==> src/rtl/csv_sfifo_pkg.sv <==
// csv_sfifo_pkg: shared widths and default thresholds for the csv_sfifo family.
//   ptr_w(depth)   - bits needed to address 0..depth-1 (at least 1)
//   cnt_w(depth)   - bits needed to hold a fill level 0..depth
//   AFULL_OFFSET   - default almost-full threshold sits this far below DEPTH
//   AEMPTY_DEFAULT - default almost-empty threshold
package csv_sfifo_pkg;

    localparam int AFULL_OFFSET   = 4;
    localparam int AEMPTY_DEFAULT = 4;

    function automatic int ptr_w(input int depth);
        return (depth > 1) ? $clog2(depth) : 1;
    endfunction

    function automatic int cnt_w(input int depth);
        return $clog2(depth + 1);
    endfunction

endpackage

==> src/rtl/csv_sfifo_prog_if.sv <==
// csv_sfifo_prog_if: producer/consumer handshake and status bundle of csv_sfifo_prog.
//   master modport - the user side (drives requests, write data, error clear)
//   slave modport  - the FIFO side (drives readiness, read data, status, errors)
interface csv_sfifo_prog_if
    import csv_sfifo_pkg::*;
#(
    parameter int WIDTH = 8,
    parameter int DEPTH = 32
);
    logic [WIDTH-1:0]        wdata;
    logic                    i_wreq;
    logic                    o_wready;
    logic                    i_rreq;
    logic                    o_rready;
    logic [WIDTH-1:0]        rdata;
    logic                    o_rvalid;
    logic [cnt_w(DEPTH)-1:0] fifo_count;
    logic                    fifo_isfull;
    logic                    fifo_isempty;
    logic                    fifo_almost_full;
    logic                    fifo_almost_empty;
    logic                    o_overflow;
    logic                    o_underflow;
    logic                    i_clr_err;

    modport master (
        output wdata, i_wreq, i_rreq, i_clr_err,
        input  o_wready, o_rready, rdata, o_rvalid, fifo_count, fifo_isfull,
               fifo_isempty, fifo_almost_full, fifo_almost_empty, o_overflow, o_underflow
    );

    modport slave (
        input  wdata, i_wreq, i_rreq, i_clr_err,
        output o_wready, o_rready, rdata, o_rvalid, fifo_count, fifo_isfull,
               fifo_isempty, fifo_almost_full, fifo_almost_empty, o_overflow, o_underflow
    );
endinterface

==> src/rtl/csv_sfifo_dpram.sv <==
// csv_sfifo_dpram: one-write/one-read synchronous RAM, WIDTH x DEPTH.
//   clk, rst       - clock; rst clears only the read data register, never the array
//   we/waddr/wdata - write port
//   re/raddr/rdata - registered read port, rdata updates on edges with re=1
module csv_sfifo_dpram
    import csv_sfifo_pkg::*;
#(
    parameter int WIDTH = 8,
    parameter int DEPTH = 32,
    localparam int PW   = ptr_w(DEPTH)
) (
    input  logic             clk,
    input  logic             rst,
    input  logic             we,
    input  logic [PW-1:0]    waddr,
    input  logic [WIDTH-1:0] wdata,
    input  logic             re,
    input  logic [PW-1:0]    raddr,
    output logic [WIDTH-1:0] rdata
);
    logic [WIDTH-1:0] mem [DEPTH];

    always_ff @(posedge clk) begin
        if (we) mem[waddr] <= wdata;
    end

    always_ff @(posedge clk) begin
        if (rst)     rdata <= '0;
        else if (re) rdata <= mem[raddr];
    end
endmodule

==> src/rtl/csv_sfifo_prog.sv <==
// csv_sfifo_prog: single-clock FIFO with arbitrary depth, fill count, programmable
// almost-full/almost-empty thresholds and sticky overflow/underflow flags.
//   clk, rst  - clock and synchronous active-high reset
//   fifo_bus  - csv_sfifo_prog_if.slave: write/read handshake, data, status, errors
// Build option CSV_SFIFO_FWFT_EN: first-word-fall-through read mode. The RAM read
// register doubles as the head-word register, so capacity stays DEPTH in total.
module csv_sfifo_prog
    import csv_sfifo_pkg::*;
#(
    parameter int WIDTH     = 8,
    parameter int DEPTH     = 32,
    parameter int AFULL_TH  = DEPTH - AFULL_OFFSET,
    parameter int AEMPTY_TH = AEMPTY_DEFAULT
) (
    input logic             clk,
    input logic             rst,
    csv_sfifo_prog_if.slave fifo_bus
);
    localparam int PW = ptr_w(DEPTH);
    localparam int CW = cnt_w(DEPTH);
    localparam logic [PW-1:0] PTR_LAST = PW'(DEPTH - 1);
    localparam logic [CW-1:0] CNT_FULL = CW'(DEPTH);
    localparam logic [CW-1:0] AF_TH    = CW'(AFULL_TH);
    localparam logic [CW-1:0] AE_TH    = CW'(AEMPTY_TH);

    logic [PW-1:0] wr_ptr, rd_ptr;
    logic [CW-1:0] cnt, cnt_nxt;
    logic          isfull, isempty, afull, aempty, ovf, udf;
    logic          wr_acc, rd_acc, ram_rd, out_valid;

    // Full is judged on the registered count, so a read on the same edge never frees a slot.
    assign wr_acc = fifo_bus.i_wreq && !isfull;

`ifdef CSV_SFIFO_FWFT_EN
    logic [CW-1:0] ram_cnt;

    // Words still in the array, excluding the one parked in the head register.
    assign ram_cnt = cnt - CW'(out_valid);
    assign rd_acc  = fifo_bus.i_rreq && out_valid;
    // Refill whenever the head is empty or being popped; popping and refilling share an edge.
    assign ram_rd  = (ram_cnt != '0) && (!out_valid || rd_acc);

    always_ff @(posedge clk) begin
        if (rst)         out_valid <= 1'b0;
        else if (ram_rd) out_valid <= 1'b1;
        else if (rd_acc) out_valid <= 1'b0;
    end

    assign fifo_bus.o_rready = out_valid;
`else
    assign rd_acc = fifo_bus.i_rreq && !isempty;
    assign ram_rd = rd_acc;

    always_ff @(posedge clk) begin
        if (rst) out_valid <= 1'b0;
        else     out_valid <= rd_acc;
    end

    assign fifo_bus.o_rready = !isempty;
`endif

    always_comb begin
        cnt_nxt = cnt;
        if (wr_acc && !rd_acc)      cnt_nxt = cnt + CW'(1);
        else if (!wr_acc && rd_acc) cnt_nxt = cnt - CW'(1);
    end

    always_ff @(posedge clk) begin
        if (rst) begin
            wr_ptr  <= '0;
            rd_ptr  <= '0;
            cnt     <= '0;
            isfull  <= 1'b0;
            isempty <= 1'b1;
            afull   <= 1'b0;
            aempty  <= 1'b1;
            ovf     <= 1'b0;
            udf     <= 1'b0;
        end else begin
            if (wr_acc) wr_ptr <= (wr_ptr == PTR_LAST) ? '0 : wr_ptr + PW'(1);
            if (ram_rd) rd_ptr <= (rd_ptr == PTR_LAST) ? '0 : rd_ptr + PW'(1);
            cnt     <= cnt_nxt;
            isfull  <= (cnt_nxt == CNT_FULL);
            isempty <= (cnt_nxt == '0);
            afull   <= (cnt_nxt >= AF_TH);
            aempty  <= (cnt_nxt <= AE_TH);
            // A new error wins over a simultaneous clear.
            ovf     <= (fifo_bus.i_wreq && !wr_acc) || (ovf && !fifo_bus.i_clr_err);
            udf     <= (fifo_bus.i_rreq && !rd_acc) || (udf && !fifo_bus.i_clr_err);
        end
    end

    csv_sfifo_dpram #(
        .WIDTH (WIDTH),
        .DEPTH (DEPTH)
    ) u_ram (
        .clk   (clk),
        .rst   (rst),
        .we    (wr_acc),
        .waddr (wr_ptr),
        .wdata (fifo_bus.wdata),
        .re    (ram_rd),
        .raddr (rd_ptr),
        .rdata (fifo_bus.rdata)
    );

    assign fifo_bus.o_wready          = !isfull;
    assign fifo_bus.o_rvalid          = out_valid;
    assign fifo_bus.fifo_count        = cnt;
    assign fifo_bus.fifo_isfull       = isfull;
    assign fifo_bus.fifo_isempty      = isempty;
    assign fifo_bus.fifo_almost_full  = afull;
    assign fifo_bus.fifo_almost_empty = aempty;
    assign fifo_bus.o_overflow        = ovf;
    assign fifo_bus.o_underflow       = udf;
endmodule

==> src/flat_wrapper.sv <==
// flat-port wrapper written by rule: the top's interface ports become plain ports
module csv_sfifo_prog_flat import csv_sfifo_pkg::*;
#(
    parameter int WIDTH     = 8,
    parameter int DEPTH     = 32,
    parameter int AFULL_TH  = DEPTH - AFULL_OFFSET,
    parameter int AEMPTY_TH = AEMPTY_DEFAULT
)
  (clk, rst, fifo_bus_wdata, fifo_bus_i_wreq, fifo_bus_i_rreq, fifo_bus_i_clr_err, fifo_bus_o_wready, fifo_bus_o_rready, fifo_bus_rdata, fifo_bus_o_rvalid, fifo_bus_fifo_count, fifo_bus_fifo_isfull, fifo_bus_fifo_isempty, fifo_bus_fifo_almost_full, fifo_bus_fifo_almost_empty, fifo_bus_o_overflow, fifo_bus_o_underflow);
  csv_sfifo_prog_if #(.WIDTH(WIDTH), .DEPTH(DEPTH)) fifo_bus_i ();
  input logic clk;
  input logic rst;
  input wire logic [$bits(fifo_bus_i.wdata)-1:0] fifo_bus_wdata;
  input wire logic [$bits(fifo_bus_i.i_wreq)-1:0] fifo_bus_i_wreq;
  input wire logic [$bits(fifo_bus_i.i_rreq)-1:0] fifo_bus_i_rreq;
  input wire logic [$bits(fifo_bus_i.i_clr_err)-1:0] fifo_bus_i_clr_err;
  output wire logic [$bits(fifo_bus_i.o_wready)-1:0] fifo_bus_o_wready;
  output wire logic [$bits(fifo_bus_i.o_rready)-1:0] fifo_bus_o_rready;
  output wire logic [$bits(fifo_bus_i.rdata)-1:0] fifo_bus_rdata;
  output wire logic [$bits(fifo_bus_i.o_rvalid)-1:0] fifo_bus_o_rvalid;
  output wire logic [$bits(fifo_bus_i.fifo_count)-1:0] fifo_bus_fifo_count;
  output wire logic [$bits(fifo_bus_i.fifo_isfull)-1:0] fifo_bus_fifo_isfull;
  output wire logic [$bits(fifo_bus_i.fifo_isempty)-1:0] fifo_bus_fifo_isempty;
  output wire logic [$bits(fifo_bus_i.fifo_almost_full)-1:0] fifo_bus_fifo_almost_full;
  output wire logic [$bits(fifo_bus_i.fifo_almost_empty)-1:0] fifo_bus_fifo_almost_empty;
  output wire logic [$bits(fifo_bus_i.o_overflow)-1:0] fifo_bus_o_overflow;
  output wire logic [$bits(fifo_bus_i.o_underflow)-1:0] fifo_bus_o_underflow;
  assign fifo_bus_i.wdata = fifo_bus_wdata;
  assign fifo_bus_i.i_wreq = fifo_bus_i_wreq;
  assign fifo_bus_i.i_rreq = fifo_bus_i_rreq;
  assign fifo_bus_i.i_clr_err = fifo_bus_i_clr_err;
  assign fifo_bus_o_wready = fifo_bus_i.o_wready;
  assign fifo_bus_o_rready = fifo_bus_i.o_rready;
  assign fifo_bus_rdata = fifo_bus_i.rdata;
  assign fifo_bus_o_rvalid = fifo_bus_i.o_rvalid;
  assign fifo_bus_fifo_count = fifo_bus_i.fifo_count;
  assign fifo_bus_fifo_isfull = fifo_bus_i.fifo_isfull;
  assign fifo_bus_fifo_isempty = fifo_bus_i.fifo_isempty;
  assign fifo_bus_fifo_almost_full = fifo_bus_i.fifo_almost_full;
  assign fifo_bus_fifo_almost_empty = fifo_bus_i.fifo_almost_empty;
  assign fifo_bus_o_overflow = fifo_bus_i.o_overflow;
  assign fifo_bus_o_underflow = fifo_bus_i.o_underflow;
  csv_sfifo_prog #(.WIDTH(WIDTH), .DEPTH(DEPTH), .AFULL_TH(AFULL_TH), .AEMPTY_TH(AEMPTY_TH)) u_core (.clk(clk), .rst(rst), .fifo_bus(fifo_bus_i));
endmodule
==> config.mk <==
export PLATFORM = ihp-sg13g2
export DESIGN_NAME = csv_sfifo_prog_flat
export DESIGN_NICKNAME = d
export VERILOG_FILES = /design/src/rtl/csv_sfifo_pkg.sv /design/src/rtl/csv_sfifo_prog_if.sv /design/src/rtl/csv_sfifo_dpram.sv /design/src/rtl/csv_sfifo_prog.sv /design/src/flat_wrapper.sv
export SDC_FILE = /design/constraint.sdc
export NUM_CORES = 1
export LEC_CHECK = 0
export BUFFER_PORTS_ARGS = -buffer_cell sg13g2_buf_2
export CORE_AREA = 22 22 273 276
export CTS_CLUSTER_DIAMETER = 30
export DETAILED_ROUTE_END_ITERATION = 8
export DIE_AREA = 0 0 295 298
export PLACE_DENSITY = 0.61
export SLEW_MARGIN = 20
export SYNTH_ARGS = -nofsm -noshare
export SYNTH_HDL_FRONTEND = slang
export SYNTH_SLANG_ARGS = --single-unit
==> constraint.sdc <==
create_clock -name clk -period 1.3 [get_ports clk]
set_input_delay 0.26 -clock clk [delete_from_list [all_inputs] [get_ports clk]]
set_output_delay 0.26 -clock clk [all_outputs]
set_load 0.05 [all_outputs]
==> ihp-sg13g2_excerpts/config.mk <==
# Excerpt of ihp-sg13g2/config.mk
# The design's config.mk overrides what is set with ?=.
export DONT_USE_CELLS += \
sg13g2_lgcp_1 \
sg13g2_sighold \
sg13g2_slgcp_1 \
sg13g2_dfrbp_2
export IO_PLACER_V ?= Metal2
export IO_PLACER_H ?= Metal3
export CORE_MARGIN ?= 17.5
export PLACE_DENSITY ?= 0.65
export MIN_ROUTING_LAYER    ?= Metal2
export MAX_ROUTING_LAYER    ?= Metal5
==> ihp-sg13g2_excerpts/tech.lef <==
# Excerpt of ihp-sg13g2/lef/sg13g2_tech.lef
LAYER Metal2
  TYPE ROUTING ;
  DIRECTION VERTICAL ;
  PITCH 0.48 ;
  WIDTH 0.20 ;
END Metal2
LAYER Metal3
  TYPE ROUTING ;
  DIRECTION HORIZONTAL ;
  PITCH 0.42 ;
  WIDTH 0.20 ;
END Metal3
LAYER Metal4
  TYPE ROUTING ;
  DIRECTION VERTICAL ;
  PITCH 0.48 ;
  WIDTH 0.20 ;
END Metal4
LAYER Metal5
  TYPE ROUTING ;
  DIRECTION HORIZONTAL ;
  PITCH 0.42 ;
  WIDTH 0.20 ;
END Metal5
# Excerpt of ihp-sg13g2/lef/sg13g2_stdcell.lef
SITE CoreSite
  CLASS CORE ;
  SIZE 0.48 BY 3.78 ;
END CoreSite
==> ihp-sg13g2_excerpts/setRC.tcl <==
# Excerpt of ihp-sg13g2/setRC.tcl
# Resistance in kohm and capacitance in pF, per um of wire. Final timing uses extracted values instead.
set_layer_rc -layer Metal2 -resistance 2.53519E-03 -capacitance 1.69121E-04
set_layer_rc -layer Metal3 -resistance 1.54329E-03 -capacitance 1.82832E-04
set_layer_rc -layer Metal4 -resistance 6.31424E-04 -capacitance 1.66454E-04
set_layer_rc -layer Metal5 -resistance 6.84051E-04 -capacitance 8.57431E-05
set_wire_rc -signal -resistance 2.07259E-03 -capacitance 1.73072E-04
set_wire_rc -clock -resistance 2.48603E-03 -capacitance 1.44812E-04
==> ihp-sg13g2_excerpts/cells.lib <==
/* Parts of the Liberty data used for synthesis and timing (excerpt, values as in the source).
   Cells: for some kinds of gate, the type with the most total area after synthesis of run 1. It
   also covers part of the worst setup path after layout of run 1. Some of that path's arcs have
   their delay table, with only the index points near the path's slews and loads. Of an arc's
   conditions, only those that set its delay on the path are kept. The other tables are samples, cut
   to their first index points. Everything else is left out. */
/* ihp-sg13g2/lib/sg13g2_stdcell_typ_1p20V_25C.lib */
library (sg13g2_stdcell_typ_1p20V_25C) {
  delay_model : table_lookup;
  capacitive_load_unit (1,pf);
  leakage_power_unit : "1pW";
  time_unit : "1ns";
  voltage_unit : "1V";
  input_threshold_pct_fall : 50;
  input_threshold_pct_rise : 50;
  nom_temperature : 25;
  nom_voltage : 1.2;
  output_threshold_pct_fall : 50;
  output_threshold_pct_rise : 50;
  slew_lower_threshold_pct_fall : 20;
  slew_lower_threshold_pct_rise : 20;
  slew_upper_threshold_pct_fall : 80;
  slew_upper_threshold_pct_rise : 80;
  operating_conditions (sg13g2_stdcell_typ_1p20V_25C) {
    process : 1;
    temperature : 25;
    voltage : 1.2;
  }
  power_lut_template (POWER_7x7ds1) {
    variable_1 : input_transition_time;
    variable_2 : total_output_net_capacitance;
  }
  lu_table_template (TIMING_DELAY_7x7ds1) {
    variable_1 : input_net_transition;
    variable_2 : total_output_net_capacitance;
  }
  power_lut_template (passive_POWER_7x1ds1) {
    variable_1 : input_transition_time;
  }
  cell (sg13g2_a221oi_1) {
    area : 14.5152;
    pin (Y) {
      direction : "output";
      function : "!((A1*A2)+(B1*B2)+C1)";
      max_capacitance : 0.3;
      timing () {
        related_pin : "A1";
        timing_sense : negative_unate;
        timing_type : combinational;
        when : "(A2 * B1 * !B2 * !C1)";
        cell_rise (TIMING_DELAY_7x7ds1) {
          index_1 ("0.0186, 0.0966, 0.174");
          index_2 ("0.0234, 0.039");
          values ( \
            "0.30735, 0.444921", \
            "0.3378, 0.475713", \
            "0.360753, 0.498959" \
          );
        }
      }
    }
    pin (A1) {
      direction : "input";
      capacitance : 0.00296655;
    }
    pin (A2) {
      direction : "input";
      capacitance : 0.00300247;
    }
    pin (B1) {
      direction : "input";
      capacitance : 0.00292453;
    }
    pin (B2) {
      direction : "input";
      capacitance : 0.00302059;
    }
    pin (C1) {
      direction : "input";
      capacitance : 0.0028559;
    }
  }
  cell (sg13g2_buf_16) {
    area : 45.36;
    pin (X) {
      direction : "output";
      function : "A";
      max_capacitance : 4.8;
      timing () {
        related_pin : "A";
        timing_sense : positive_unate;
        timing_type : combinational;
        cell_fall (TIMING_DELAY_7x7ds1) {
          index_1 ("0.0186, 0.0966");
          index_2 ("0.001, 0.3744");
          values ( \
            "0.0631229, 0.12956", \
            "0.100157, 0.167888" \
          );
        }
      }
    }
    pin (A) {
      direction : "input";
      capacitance : 0.0170499;
    }
  }
  cell (sg13g2_dfrbpq_1) {
    area : 48.9888;
    cell_leakage_power : 510.516;
    pin (Q) {
      direction : "output";
      function : "IQ";
      max_capacitance : 0.3;
    }
    pin (CLK) {
      direction : "input";
      capacitance : 0.00276968;
      internal_power () {
        rise_power (passive_POWER_7x1ds1) {
          index_1 ("0.0186, 0.0966");
          values ( \
            "0.0110468, 0.0106605" \
          );
        }
      }
    }
    pin (D) {
      direction : "input";
      capacitance : 0.00141962;
    }
    pin (RESET_B) {
      direction : "input";
      capacitance : 0.00508666;
    }
    ff (IQ,IQN) {
      clear : "RESET_B'";
      clocked_on : "CLK";
      next_state : "D";
    }
  }
  cell (sg13g2_dfrbpq_2) {
    area : 50.8032;
    pin (Q) {
      direction : "output";
      function : "IQ";
      max_capacitance : 0.6;
      timing () {
        related_pin : "CLK";
        timing_sense : non_unate;
        timing_type : rising_edge;
        cell_fall (TIMING_DELAY_7x7ds1) {
          index_1 ("0.0186, 0.0966");
          index_2 ("0.001, 0.0468, 0.078");
          values ( \
            "0.166796, 0.229169, 0.264228", \
            "0.204373, 0.266674, 0.301771" \
          );
        }
      }
    }
    pin (CLK) {
      direction : "input";
      capacitance : 0.00277906;
    }
    pin (D) {
      direction : "input";
      capacitance : 0.00142328;
    }
    pin (RESET_B) {
      direction : "input";
      capacitance : 0.00513072;
    }
    ff (IQ,IQN) {
      clear : "RESET_B'";
      clocked_on : "CLK";
      next_state : "D";
    }
  }
  cell (sg13g2_mux2_1) {
    area : 18.144;
    cell_leakage_power : 246.339;
    pin (X) {
      direction : "output";
      function : "(!S*A0)+(S*A1)";
      max_capacitance : 0.3;
      internal_power () {
        related_pin : "S";
        rise_power (POWER_7x7ds1) {
          index_1 ("0.0186, 0.0966");
          index_2 ("0.001, 0.0234, 0.039");
          values ( \
            "0.00907677, 0.00945737, 0.00948487", \
            "0.00898543, 0.00934673, 0.00940513" \
          );
        }
      }
    }
    pin (A0) {
      direction : "input";
      capacitance : 0.00278055;
    }
    pin (A1) {
      direction : "input";
      capacitance : 0.00288461;
    }
    pin (S) {
      direction : "input";
      capacitance : 0.00505031;
    }
  }
  cell (sg13g2_mux4_1) {
    area : 38.1024;
    pin (X) {
      direction : "output";
      function : "(A0*(!S0*!S1))+(A1*(S0*!S1))+(A2*(!S0*S1))+(A3*(S0*S1))";
      max_capacitance : 0.3;
      timing () {
        related_pin : "S0";
        timing_sense : negative_unate;
        timing_type : combinational;
        when : "(A2 * !A3 * S1)";
        cell_rise (TIMING_DELAY_7x7ds1) {
          index_1 ("0.0186, 0.0966");
          index_2 ("0.001, 0.0234");
          values ( \
            "0.175779, 0.256402", \
            "0.21308, 0.294029" \
          );
        }
      }
    }
    pin (A0) {
      direction : "input";
      capacitance : 0.0027824;
    }
    pin (A1) {
      direction : "input";
      capacitance : 0.00275974;
    }
    pin (A2) {
      direction : "input";
      capacitance : 0.00278105;
    }
    pin (A3) {
      direction : "input";
      capacitance : 0.00284281;
    }
    pin (S0) {
      direction : "input";
      capacitance : 0.00824878;
    }
    pin (S1) {
      direction : "input";
      capacitance : 0.00501805;
    }
  }
  cell (sg13g2_nand2b_1) {
    area : 9.072;
    cell_leakage_power : 128.618;
    pin (Y) {
      direction : "output";
      function : "!(!A_N*B)";
      max_capacitance : 0.3;
    }
    pin (A_N) {
      direction : "input";
      capacitance : 0.00224218;
    }
    pin (B) {
      direction : "input";
      capacitance : 0.00302537;
    }
  }
  cell (sg13g2_o21ai_1) {
    area : 9.072;
    cell_leakage_power : 126.64;
    pin (Y) {
      direction : "output";
      function : "!((A1+A2)*B1)";
      max_capacitance : 0.3;
      timing () {
        related_pin : "A2";
        timing_sense : negative_unate;
        timing_type : combinational;
        cell_fall (TIMING_DELAY_7x7ds1) {
          index_1 ("0.0186, 0.0966");
          index_2 ("0.001, 0.0234");
          values ( \
            "0.0393224, 0.133673", \
            "0.0625656, 0.168741" \
          );
        }
      }
    }
    pin (A1) {
      direction : "input";
      capacitance : 0.00337155;
    }
    pin (A2) {
      direction : "input";
      capacitance : 0.0033406;
    }
    pin (B1) {
      direction : "input";
      capacitance : 0.00320963;
    }
  }
}
# The excerpt's cells in the synthesized netlist of run 1
[synth_cells_by_type] cell="dfrbpq_1" count=287 total_area_um2=14059.8
[synth_cells_by_type] cell="mux2_1" count=268 total_area_um2=4862.6
[synth_cells_by_type] cell="mux4_1" count=48 total_area_um2=1828.9
[synth_cells_by_type] cell="o21ai_1" count=50 total_area_um2=453.6
[synth_cells_by_type] cell="nand2b_1" count=44 total_area_um2=399.2
[synth_cells_by_type] cell="a221oi_1" count=4 total_area_um2=58.1
[synth_cells_by_type] cell="types not in the excerpt (31)" count=332 total_area_um2=3237.7
[synth_cells_by_type] cell="total" count=1033 total_area_um2=24899.8

# Worst setup path after layout of run 1, arc by arc
# Extracted parasitics: loads include the wires, and delays are computed at the effective capacitance, not at the whole load.
[layout_path_start] kind="reg2reg" launch_clk_at_ns=0.3997
[layout_arcs] cell="dfrbpq_2" arc="CLK -> Q" edges="rise -> fall" wire_delay_in_ns=0.0000 input_slew_ns=0.0202 load_pF=0.0206 arc_delay_ns=0.1942
[layout_arcs] cell="buf_8" arc="A -> X" edges="fall -> fall" wire_delay_in_ns=0.0002 input_slew_ns=0.0442 load_pF=0.0932 arc_delay_ns=0.1064
[layout_arcs] cell="buf_16" arc="A -> X" edges="fall -> fall" wire_delay_in_ns=0.0004 input_slew_ns=0.0503 load_pF=0.0604 arc_delay_ns=0.0882
[layout_arcs] cell="buf_8" arc="A -> X" edges="fall -> fall" wire_delay_in_ns=0.0029 input_slew_ns=0.0278 load_pF=0.0618 arc_delay_ns=0.0884
[layout_arcs] cell="mux4_1" arc="S0 -> X" edges="fall -> rise" wire_delay_in_ns=0.0010 input_slew_ns=0.0376 load_pF=0.0135 arc_delay_ns=0.2299
[layout_arcs] cell="o21ai_1" arc="A2 -> Y" edges="rise -> fall" wire_delay_in_ns=0.0003 input_slew_ns=0.0741 load_pF=0.0044 arc_delay_ns=0.0714
[layout_arcs] cell="a221oi_1" arc="A1 -> Y" edges="fall -> rise" wire_delay_in_ns=0.0000 input_slew_ns=0.0510 load_pF=0.0316 arc_delay_ns=0.3912
[layout_arcs] cell="a22oi_1" arc="A1 -> Y" edges="rise -> fall" wire_delay_in_ns=0.0017 input_slew_ns=0.4439 load_pF=0.0038 arc_delay_ns=0.1616
[layout_arcs] cell="inv_1" arc="A -> Y" edges="fall -> rise" wire_delay_in_ns=0.0000 input_slew_ns=0.1153 load_pF=0.0025 arc_delay_ns=0.0486
[layout_path_end] arrival_time_ns=1.7861 required_ns=1.5806 slack_ns=-0.2055

==> summary.txt, run 1 <==
Run status
  • Outcome: finished with violations
  • Violated checks: fanout limit, setup timing

Logic synthesis
  • Mean Syn Cell Area: 24.1 sq um
  • Synth Cell Area: 0.0249 sq mm
  • Top_reg_cell synth: dfrbpq_1
  • Leading cell types by total area after synthesis: dfrbpq_1, mux2_1, mux4_1, o21ai_1, nand2b_1
  • Post-synthesis compound-gate area fraction: 4.33%
  • Cell variety after synth: 37
  • Synth top area share: 56.5%
  • Mapped Cells: 1033
  • Seq/Total Area, Yosys: 56.5%
  • Yosys warnings: 1
  • Post-synthesis xor/xnor area fraction: 0.933%
  • Simple-Gate Fraction of Synth Area: 6.40%
  • Post-synthesis mux area share: 26.9%
  • Main combinational cell family by area after synthesis: multiplexers
  • Post-synthesis sequential element count: 287
  • Leading area contributor after synthesis: dfrbpq_1

Place
  • Hpwl dp: 33.8 mm
  • DP Area: 0.0284 sq mm
  • Gpl congestion: 0.454
  • Inst Count DP: 1416
  • Port Buffers: 35
  • Setup WS pre-CTS: -0.299 ns

GRT
  • Vias in the first global route: 9712
  • GR peak layer: Metal2
  • Grt total ovfl: 0
  • First-pass GRT wire length: 72.0 mm
  • Metal3 Resource Use GR: 12.2%
  • GR Layer Usage Metal2: 17.2%
  • Initial antenna violation count: 0
  • Largest net degree at the start of global routing: 17
  • Grt Metal4 use: 0%
  • All-layer global routing usage: 7.23%

STA
  • Slew @ Worst Pin: 0.444 ns
  • Final min period: 1.51 ns
  • Max-fanout violation count: 1
  • Final setup violation count: 6
  • Final period util: 116%
  • Setup ws final: -0.206 ns
  • RSZ-0062 raised after global routing: yes
  • Max Slew Vio Count: 0
  • Relative slew margins: 82.3%
  • Max Freq: 0.664 GHz
  • Fin. Hold Viols: 0
  • Final Skew: 0.00909 ns

Floorplan
  • Site Rows: 67
  • I/O pin cnt: 36
  • DIE WIDTH: 295 microns
  • Die Ht: 298 microns
  • Core area: 0.0635 sq mm
  • Well-Tap Cells: 0
  • Die footprint: 0.0879 sq mm
  • Initial Utilization: 39.2%

Routing
  • Wire length per cell: 30.2 microns
  • Vias per cell: 5.65
  • Post-DRT Antenna Nets: 0
  • DRC viols: 0
  • DRT Pass-1 Iters: 4
  • WL final: 47.8 mm
  • Vias after detailed routing: 8950
  • Drt first-iter violations: 332

Finish
  • Fraction of layout instances using a drive strength above 1: 19.4%
  • Area grow syn2layout: 36.2%
  • Post-route insts no fill: 1585
  • Util after Layout: 53.4%
  • Register area: 0.0141 sq mm
  • Multi-input gate area: 0.00969 sq mm
  • Post-layout nets: 1545
  • Final instance area: 0.0339 sq mm
  • Fillers: 3265

Power and ir drop
  • PwrDens: 920 mW/mm^2
  • Peak supply drop: 0.0178 V
  • Tot Pwr: 31.2 mW
  • Static Leak: 2150 nW

CTS
  • Clk slew on worst S/H paths: 0.02 ns
  • Root Driver: buf_8
  • CTS Sinks: 287
  • Max Root-Sink Buffers: 3
  • CTS Buf Count: 94
  • TritonCTS clock tree: built
  • CTS H-tree lvls: 4
  • Worst-skew pair later-pin latency: 0.41 ns

Setup path
  • Crit-path max FO: 7
  • End point of the critical path: u_core.u_ram.rdata[2]
  • Reg2Reg Setup Slack: -0.21 ns
  • Worst setup EP type: flop
  • Critical Path RT: 1.58 ns
  • R2r endpoint: u_core.u_ram.rdata[2]
  • Reg2reg start: u_core.rd_ptr[0]
  • CP arrival: 1.79 ns
  • CP Class: flop to flop
  • Depth of the most critical reg-to-reg path: 8
  • Critical path origin: u_core.rd_ptr[0]
  • Startpoint Class: flop

Worst hold path
  • Worst hold path class: primary input to flop

Job
  • Maximum Capacitance Violations: 0
registers in the layout, summed over array words and instances, names as in the netlist:
| signal | flops |
|---|---|
| u_core.fifo_bus.o_overflow | 1 |
| u_core.u_ram.rdata | 8 |
| u_core.fifo_bus.o_underflow | 1 |
| u_core.fifo_bus.fifo_isempty | 1 |
| u_core.fifo_bus.fifo_almost_full | 1 |
| u_core.rd_ptr | 5 |
| u_core.fifo_bus.o_rvalid | 1 |
| u_core.fifo_bus.fifo_count | 6 |
| u_core.wr_ptr | 5 |
| u_core.u_ram.mem | 256 |
| u_core.fifo_bus.fifo_isfull | 1 |
| u_core.fifo_bus.fifo_almost_empty | 1 |
layer usage:
layer / vias up / routed length, microns
Metal1: 4751 / -
Metal3: 79 / 22100
Metal4: 0 / 597
Metal2: 4120 / 25100
Metal5: - / 0
critical path: stages, from the launching register on:
cell,delay [ns]
dfrbpq_2,0.19
buf_8,0.11
buf_16,0.09
buf_8,0.09
mux4_1,0.23
o21ai_1,0.07
a221oi_1,0.39
a22oi_1,0.16
inv_1,0.05
logic make-up (layout without fill, tap and decap cells):
family	count (synthesis)	after routing
AO/OA/AOI/OAI	109	109
XOR/XNOR	16	16
buffers and inverters	125	390
flip-flops	287	287
multiplexers	316	316
other	1	288
AND/OR/NAND/NOR	179	179
report_power, final:
group	total [mW]	switching (mW)	internal (mW)
Sequential	13.0	0.247	12.8
Clock	15.7	4.06	11.6
Combinational	2.48	1.10	1.37
cell type report:
cell class / instances / share of cell area [%]
sequential: 287 / 41.5
multi-input combinational: 620 / 28.6
clock buffer: 110 / 13.9
timing repair buffer: 231 / 8.98
tie: 287 / 6.14
clock inverter: 38 / 0.760
inverter: 11 / 0.187
antenna: 1 / 0.0160
synthesized netlist by cell type, types with 8 or more instances:
master    number
buf_1         49
and2_1         9
nand2b_1      44
mux4_1        48
a21oi_1       23
nand3_1       10
buf_8          9
nand2_1       20
dfrbpq_1     287
nor3_1         8
inv_1          9
xnor2_1        9
nor2_1        53
a22oi_1       26
buf_2         38
buf_4         18
mux2_1       268
o21ai_1       50
worst min path at each step:
stage | cells after the start | to | start
after global routing | 3 | u_core.fifo_bus.o_underflow | fifo_bus_i_rreq
after CTS | 3 | u_core.fifo_bus.o_underflow | fifo_bus_i_rreq
after floorplan | 1 | u_core.u_ram.mem[11][1] | u_core.u_ram.mem[11][1]
final | 2 | u_core.rd_ptr[1] | rst
after global placement | 2 | u_core.fifo_bus.o_underflow | u_core.fifo_bus.o_underflow
after detailed placement | 2 | u_core.fifo_bus.o_underflow | u_core.fifo_bus.o_underflow
repair_timing:
action,CTS,global route
endpoints found under the setup margin,5,168
pin swaps,6,10
hold buffers,0,0
setup buffers,6,14
gates cloned,0,0
resized for setup,27,26
through the flow:
step / hold slack, ns / setup TNS [ns]
after CTS: 0.0280 / -0.210
after global routing: 0.0187 / -0.856
after floorplan: 0.297 / 0
final: 0.0559 / -0.500
after detailed placement: 0.300 / -9.10
after global placement: 0.300 / -8.86
cells in the final DEF, fill, tap and decap left out, types with 6 or more instances in the layout:
| cell type | instances |
|---|---|
| tiehi | 287 |
| dfrbpq_1 | 283 |
| mux2_1 | 268 |
| buf_16 | 101 |
| buf_1 | 89 |
| buf_8 | 72 |
| buf_2 | 59 |
| o21ai_1 | 50 |
| nor2_1 | 49 |
| mux4_1 | 48 |
| nand2b_1 | 44 |
| inv_1 | 27 |
| a22oi_1 | 26 |
| buf_4 | 20 |
| inv_2 | 18 |
| nand2_1 | 18 |
| a21oi_1 | 18 |
| nand3_1 | 10 |
| nor2_2 | 9 |
| xnor2_1 | 9 |
| and2_1 | 8 |
| nor3_1 | 7 |
| xor2_1 | 7 |
| nor2b_1 | 6 |
No activity file was read; power rests on OpenSTA's default activity.
==> inputs of run 2 (changes only) <==
- SKIP_LAST_GASP: unset -> 1
==> run 2 against run 1 <==
Against the previous run:
- the run still ends with fanout limit, setup timing unresolved
- critical path depth is the same
- worst hold slack better by 0.0014 ns
- global-route usage hardly changed
- non-clock buffer count is 2 lower
- clock-buffer cell count is the same
- final area fell by 0.12%
- critical path type unchanged
- critical endpoint unchanged
- largest cell class unchanged
- highest routed layer is now Metal5
==> summary.txt, run 2 (synthesized netlist as in run 1, its figures left out) <==
Run status
  • Outcome: finished with violations
  • Violated checks: fanout limit, setup timing

Place
  • Hpwl dp: 33.8 mm (unchanged)
  • Port Buffers: 35 (unchanged)
  • Gpl congestion: 0.454 (unchanged)

STA
  • Final setup violation count: 6 (unchanged)
  • Setup ws final: -0.206 ns (-0.0000180 ns)
  • Relative slew margins: 82.1% (-0.19 points)
  • RSZ-0062 raised after global routing: yes
  • Final period util: 116% (about the same)
  • Max Slew Vio Count: 0 (unchanged)
  • Final Skew: 0.00921 ns (+0.000119 ns)
  • Final min period: 1.51 ns (+0.0000180 ns)
  • Max-fanout violation count: 1 (unchanged)
  • Max Freq: 0.664 GHz (about the same)
  • Hold slack: 0.0573 ns (+0.00140 ns)
  • Slew @ Worst Pin: 0.449 ns (+0.00465 ns)
  • Fin. Hold Viols: 0 (unchanged)

Setup path
  • CP Class: flop to flop
  • Worst setup EP type: flop
  • R2r endpoint: u_core.u_ram.rdata[2]
  • Crit-path max FO: 5 (-2)
  • CP arrival: 1.79 ns (about the same)
  • Critical Path RT: 1.58 ns (about the same)
  • Slowest-stage cell, CP: a221oi_1
  • CP peak stage delay: 0.42 ns (+0.03 ns)
  • Cell family with most CP delay: compound AO/OA/AOI/OAI gates
  • CP bufs+invs: 3 (-1)
  • Startpoint Class: flop
  • Reg2reg start: u_core.rd_ptr[0]
  • Reg2Reg Setup Slack: -0.21 ns (about the same)
  • Depth of the most critical reg-to-reg path: 8 (unchanged)
  • CP Cell Sequence: buf_8, buf_16, mux4_1, nand2b_1, o21ai_1, a221oi_1, a22oi_1, inv_1

GRT
  • First-pass GRT wire length: 72.0 mm (about the same)
  • Vias in the first global route: 9715 (+0.031%)
  • Largest net degree at the start of global routing: 17 (unchanged)
  • Initial antenna violation count: 0 (unchanged)
  • Grt total ovfl: 0 (unchanged)
  • All-layer global routing usage: 7.24% (about the same)

Worst hold path
  • Worst hold path class: primary input to flop
  • Hold depth: 2 (unchanged)
  • Hold wc startpoint: rst
  • Hold EP: u_core.rd_ptr[1]

Floorplan
  • Well-Tap Cells: 0 (unchanged)
  • I/O pin cnt: 36 (unchanged)
  • Die footprint: 0.0879 sq mm (unchanged)
  • Site Rows: 67 (unchanged)
  • DIE WIDTH: 295 microns (unchanged)
  • Initial Utilization: 39.2% (unchanged)
  • Core area: 0.0635 sq mm (unchanged)
  • Die Ht: 298 microns (unchanged)

Routing
  • Post-DRT Antenna Nets: 0 (unchanged)
  • DRC viols: 0 (unchanged)
  • Vias after detailed routing: 8940 (-0.11%)
  • DRT Pass-1 Iters: 4 (unchanged)
  • Drt first-iter violations: 338 (+1.8%)
  • WL final: 47.9 mm (+0.27%)
  • Wire length per cell: 30.3 microns (+0.40%)
  • Vias per cell: 5.65 (about the same)

Finish
  • Most frequent cells in the layout: tiehi, dfrbpq_1, mux2_1
  • Largest register by flop count: u_core.u_ram.mem
  • Commonest non-fill, non-tap cell in the layout: tiehi
  • Fillers: 3265 (unchanged)
  • Post-layout nets: 1543 (-0.13%)
  • Number of flip-flops in the largest register: 256 (unchanged)
  • Util after Layout: 53.4% (-0.063 points)
  • Fraction of layout instances using a drive strength above 1: 19.2% (-0.17 points)
  • Area grow syn2layout: 36.0%

Power and ir drop
  • Sw Ratio: 17.4% (about the same)
  • Tot Pwr: 31.2 mW (about the same)
  • Peak supply drop: 0.0177 V (-0.33%)
  • Pint: 25.8 mW (about the same)
  • Static Leak: 2150 nW (about the same)
  • Reg power frac: 41.7% (about the same)
  • Comb power frac: 7.9% (about the same)
  • Sw Pwr: 5.41 mW (about the same)
  • PwrDens: 921 mW/mm^2 (about the same)
  • Clock power share: 50.4% (about the same)

CTS
  • Hold Buf Count CTS: 0 (unchanged)
  • Clk slew on worst S/H paths: 0.02 ns (about the same)
  • CTS H-tree lvls: 4 (unchanged)
  • Max Root-Sink Buffers: 3 (unchanged)
  • CTS Buf Count: 94 (unchanged)
  • Root Driver: buf_8
  • CTS Sinks: 287 (unchanged)
  • TritonCTS clock tree: built
  • Worst-skew pair later-pin latency: 0.40 ns (about the same)

Job
  • Maximum Capacitance Violations: 0 (unchanged)
run 2: cell types whose count changed in the layout (fill, tap and decap cells not counted):
cell / before / now
nand2_1: 18 / 19
buf_4: 20 / 18
buf_16: 101 / 102
nand2_2: 3 / 2
buf_8: 72 / 69
buf_2: 59 / 61
run 2: stage by stage:
stage / cells / area (sq um) / worst slack (ns) / TNS (ns)
after floorplan: 1319 / 27000 / 0.0104 / 0
after global placement: 1416 / 28400 / -0.295 / -8.86
after global routing: 1582 / 33900 / -0.253 / -0.936
after detailed placement: 1416 / 28400 / -0.299 / -9.10
final: 1583 / 33900 / -0.206 / -0.414
after CTS: 1570 / 33600 / -0.200 / -0.462
run 2: cell type report:
cell class / instances / area, sq um / share of cell area [%]
Clock buffer: 110 / 4710 / 13.9
Sequential cell: 287 / 14100 / 41.5
Clock inverter: 38 / 258 / 0.761
Inverter: 11 / 63.5 / 0.187
Multi-Input combinational cell: 620 / 9690 / 28.6
Tie cell: 287 / 2080 / 6.15
Timing Repair Buffer: 229 / 3010 / 8.88
Antenna cell: 1 / 5.44 / 0.0161
run 2: what timing repair did:
item	in CTS	in global routing
setup buffers	6	12
pin swaps	6	10
gates resized for setup	23	26
setup endpoints to repair	5	167
run 2: power by group through the flow:
stage                     Sequential [mW]  Combinational, mW  Clock (mW)
after detailed placement             13.1               2.32           0
after global routing                 13.1               2.64        16.3
final                                13.0               2.46        15.7
after floorplan                      13.1               1.58           0
after global placement               13.1               2.32           0
after CTS                            13.0               2.40        15.8
run 2: worst max path at each step:
stage / startpoint / to / slack (ns) / cells past startpoint
4_1_cts: u_core.rd_ptr[0] / u_core.u_ram.rdata[2] / -0.20 / 8
5_1_grt: u_core.rd_ptr[0] / u_core.u_ram.rdata[2] / -0.25 / 8
2_1_floorplan: u_core.fifo_bus.fifo_count[1] / u_core.fifo_bus.fifo_isempty / 0.01 / 8
3_3_place_gp: u_core.rd_ptr[0] / u_core.u_ram.rdata[2] / -0.29 / 9
6_report: u_core.rd_ptr[0] / u_core.u_ram.rdata[2] / -0.21 / 8
3_5_place_dp: u_core.rd_ptr[0] / u_core.u_ram.rdata[2] / -0.30 / 9
run 2: worst register-to-register path: stages (launching register included):
cell and delay, ns:
dfrbpq_2 0.20, buf_8 0.08, buf_16 0.08, mux4_1 0.21
nand2b_1 0.08, o21ai_1 0.11, a221oi_1 0.42, a22oi_1 0.16
inv_1 0.05
run 2: routing by layer:
layer	vias to the layer above	GRT usage, %	routed length [microns]
Metal3	96	12.2	22100
Metal5	-	0	4
Metal4	4	0	529
Metal1	4743	-	-
Metal2	4097	17.2	25300
==> inputs of run 3 (changes only) <==
- RECOVER_POWER: unset -> 25
==> run 3 against run 2 <==
Against the previous run:
- the run still ends with fanout limit, setup timing unresolved
- maximum frequency decreased by 1.8%
- clock skew fell by 0.00058 ns
- worst setup slack lost 0.028 ns
- worst hold slack better by 0.0028 ns
- final cell count unchanged
- combinational power is essentially flat
- sequential share of layout area barely moved
- clock power is essentially flat
- wire length is essentially flat
- flip-flop and latch count unchanged
- first-iteration DRC count grew 6.5%
==> summary.txt, run 3 (synthesized netlist as in run 1, its figures left out) <==
Setup path
  • Slowest-stage cell, CP: a221oi_1
  • R2r endpoint: u_core.u_ram.rdata[2]
  • Reg2reg start: u_core.rd_ptr[0]
  • Most frequent CP cell: buf_16
  • CP arrival: 1.81 ns (+0.02 ns)
  • CP peak stage delay: 0.42 ns (about the same)
  • Reg2Reg Setup Slack: -0.23 ns (-0.03 ns)
  • Crit-path max FO: 5 (unchanged)
  • Depth of the most critical reg-to-reg path: 9 (+1)
  • CP Cell Sequence: buf_8, buf_16, buf_16, mux4_1, nand2b_1, o21ai_1, a221oi_1, a22oi_1, inv_1
  • CP bufs+invs: 4 (+1)
  • CP Class: flop to flop
  • Critical Path RT: 1.58 ns (about the same)
  • Cell family with most CP delay: compound AO/OA/AOI/OAI gates
  • Startpoint Class: flop
  • Worst setup EP type: flop

Finish
  • Largest register by flop count: u_core.u_ram.mem
  • Area grow syn2layout: 36.0% (about the same)
  • Post-layout nets: 1543 (unchanged)
  • Post-route insts no fill: 1583 (unchanged)
  • Most frequent cells in the layout: tiehi, dfrbpq_1, mux2_1
  • Commonest non-fill, non-tap cell in the layout: tiehi
  • Final instance area: 0.0339 sq mm (about the same)
  • Number of flip-flops in the largest register: 256 (unchanged)
  • Fraction of layout instances using a drive strength above 1: 19.1% (-0.13 points)
  • Fillers: 3266 (+0.031%)

CTS
  • CTS H-tree lvls: 4 (unchanged)
  • Max Root-Sink Buffers: 3 (unchanged)
  • CTS Sinks: 287 (unchanged)
  • Worst-skew pair later-pin latency: 0.40 ns (about the same)
  • Clk slew on worst S/H paths: 0.02 ns (about the same)
  • CTS Buf Count: 94 (unchanged)
  • Root Driver: buf_8
  • Hold Buf Count CTS: 0 (unchanged)
  • TritonCTS clock tree: built

GRT
  • Initial antenna violation count: 0 (unchanged)
  • First-pass GRT wire length: 72.0 mm (unchanged)
  • Grt total ovfl: 0 (unchanged)
  • Vias in the first global route: 9715 (unchanged)
  • All-layer global routing usage: 7.24% (unchanged)
  • Largest net degree at the start of global routing: 17 (unchanged)

STA
  • Setup TNS Final: -0.927 ns (-0.513 ns)
  • Max Freq: 0.652 GHz (-1.8%)
  • Setup ws final: -0.234 ns (-0.0282 ns)
  • Final min period: 1.53 ns (+0.0282 ns)
  • Relative slew margins: 81.0% (-1.2 points)
  • Slew @ Worst Pin: 0.477 ns (+0.0289 ns)
  • Hold slack: 0.0601 ns (+0.00284 ns)
  • Final Skew: 0.00863 ns (-0.000581 ns)
  • RSZ-0062 raised after global routing: yes
  • Max Slew Vio Count: 0 (unchanged)
  • Final setup violation count: 46 (+40)
  • Max-fanout violation count: 1 (unchanged)
  • Fin. Hold Viols: 0 (unchanged)
  • Final period util: 118% (+2.2 points)

Place
  • Port Buffers: 35 (unchanged)
  • Hpwl dp: 33.8 mm (unchanged)
  • DP Area: 0.0284 sq mm (unchanged)
  • Gpl congestion: 0.454 (unchanged)
  • Inst Count DP: 1416 (unchanged)

Worst hold path
  • Hold wc startpoint: rst
  • Worst hold path class: primary input to flop
  • Hold EP: u_core.rd_ptr[1]
  • Hold depth: 2 (unchanged)

Floorplan
  • Core area: 0.0635 sq mm (unchanged)
  • Well-Tap Cells: 0 (unchanged)
  • I/O pin cnt: 36 (unchanged)
  • Initial Utilization: 39.2% (unchanged)
  • Die footprint: 0.0879 sq mm (unchanged)
  • DIE WIDTH: 295 microns (unchanged)
  • Die Ht: 298 microns (unchanged)
  • Site Rows: 67 (unchanged)

Power and ir drop
  • PwrDens: 921 mW/mm^2 (about the same)
  • Static Leak: 2150 nW (about the same)
  • Peak supply drop: 0.0177 V (about the same)

Routing
  • Vias after detailed routing: 8932 (-0.089%)
  • DRT Pass-1 Iters: 4 (unchanged)
  • Vias per cell: 5.64 (about the same)
  • Drt first-iter violations: 360 (+6.5%)
  • Wire length per cell: 30.3 microns (about the same)
  • Post-DRT Antenna Nets: 0 (unchanged)
  • WL final: 47.9 mm (about the same)
  • DRC viols: 0 (unchanged)

Run status
  • Outcome: finished with violations
  • Violated checks: fanout limit, setup timing

Job
  • Maximum Capacitance Violations: 0 (unchanged)
run 3: metal layers:
metal / vias up / routed length [microns] / track usage, % / share of wire [%]
Metal1: 4743 / - / - / -
Metal2: 4087 / 25100 / 17.2 / 52
Metal3: 100 / 22100 / 12.2 / 46
Metal4: 2 / 717 / 0 / 1.5
Metal5: - / 3 / 0 / 0.0063
run 3: what timing repair did:
| action | in CTS | in global routing |
|---|---|---|
| setup endpoints to repair | 5 | 167 |
| pin swaps | 6 | 10 |
| resized for setup | 23 | 26 |
| setup buffers | 6 | 12 |
run 3: worst max-delay path by stage:
stage                                  start                            to  slack [ns]  cells after the start
2_1_floorplan  u_core.fifo_bus.fifo_count[1]  u_core.fifo_bus.fifo_isempty        0.01                      8
3_3_place_gp                u_core.rd_ptr[0]         u_core.u_ram.rdata[2]       -0.29                      9
3_5_place_dp                u_core.rd_ptr[0]         u_core.u_ram.rdata[2]       -0.30                      9
4_1_cts                     u_core.rd_ptr[0]         u_core.u_ram.rdata[2]       -0.20                      8
5_1_grt                     u_core.rd_ptr[0]         u_core.u_ram.rdata[2]       -0.25                      8
6_report                    u_core.rd_ptr[0]         u_core.u_ram.rdata[2]       -0.23                      9
run 3: cell type report:
cell class / count / area, sq um / area share [%]
clock inverter: 38 / 258 / 0.761
timing repair buffer: 229 / 3010 / 8.88
antenna: 1 / 5.44 / 0.0161
inverter: 11 / 63.5 / 0.187
tie: 287 / 2080 / 6.15
clock buffer: 110 / 4710 / 13.9
sequential: 287 / 14100 / 41.5
multi-input combinational: 620 / 9680 / 28.6
run 3: report_power, final:
| group | switching, mW | internal (mW) | total, mW |
|---|---|---|---|
| Sequential | 0.248 | 12.8 | 13.0 |
| Clock | 4.06 | 11.6 | 15.7 |
| Combinational | 1.10 | 1.36 | 2.46 |
| Total | 5.41 | 25.8 | 31.2 |
run 3: worst register-to-register path: cells and delay by family, from the launching register on:
kind	cells	stage delay (ns)
AND/OR/NAND/NOR	1	0.08
buffers and inverters	4	0.29
multiplexers	1	0.21
AO/OA/AOI/OAI	3	0.64
flip-flops	1	0.20
run 3: stage by stage:
stage	setup WS, ns	power [mW]	util (%)
finish	-0.234	31.2	53.4
global route	-0.253	32.0	53.4
CTS	-0.200	31.2	52.9
detailed placement	-0.299	15.4	44.8
global placement	-0.295	15.4	44.8
floorplan	0.0104	14.7	-
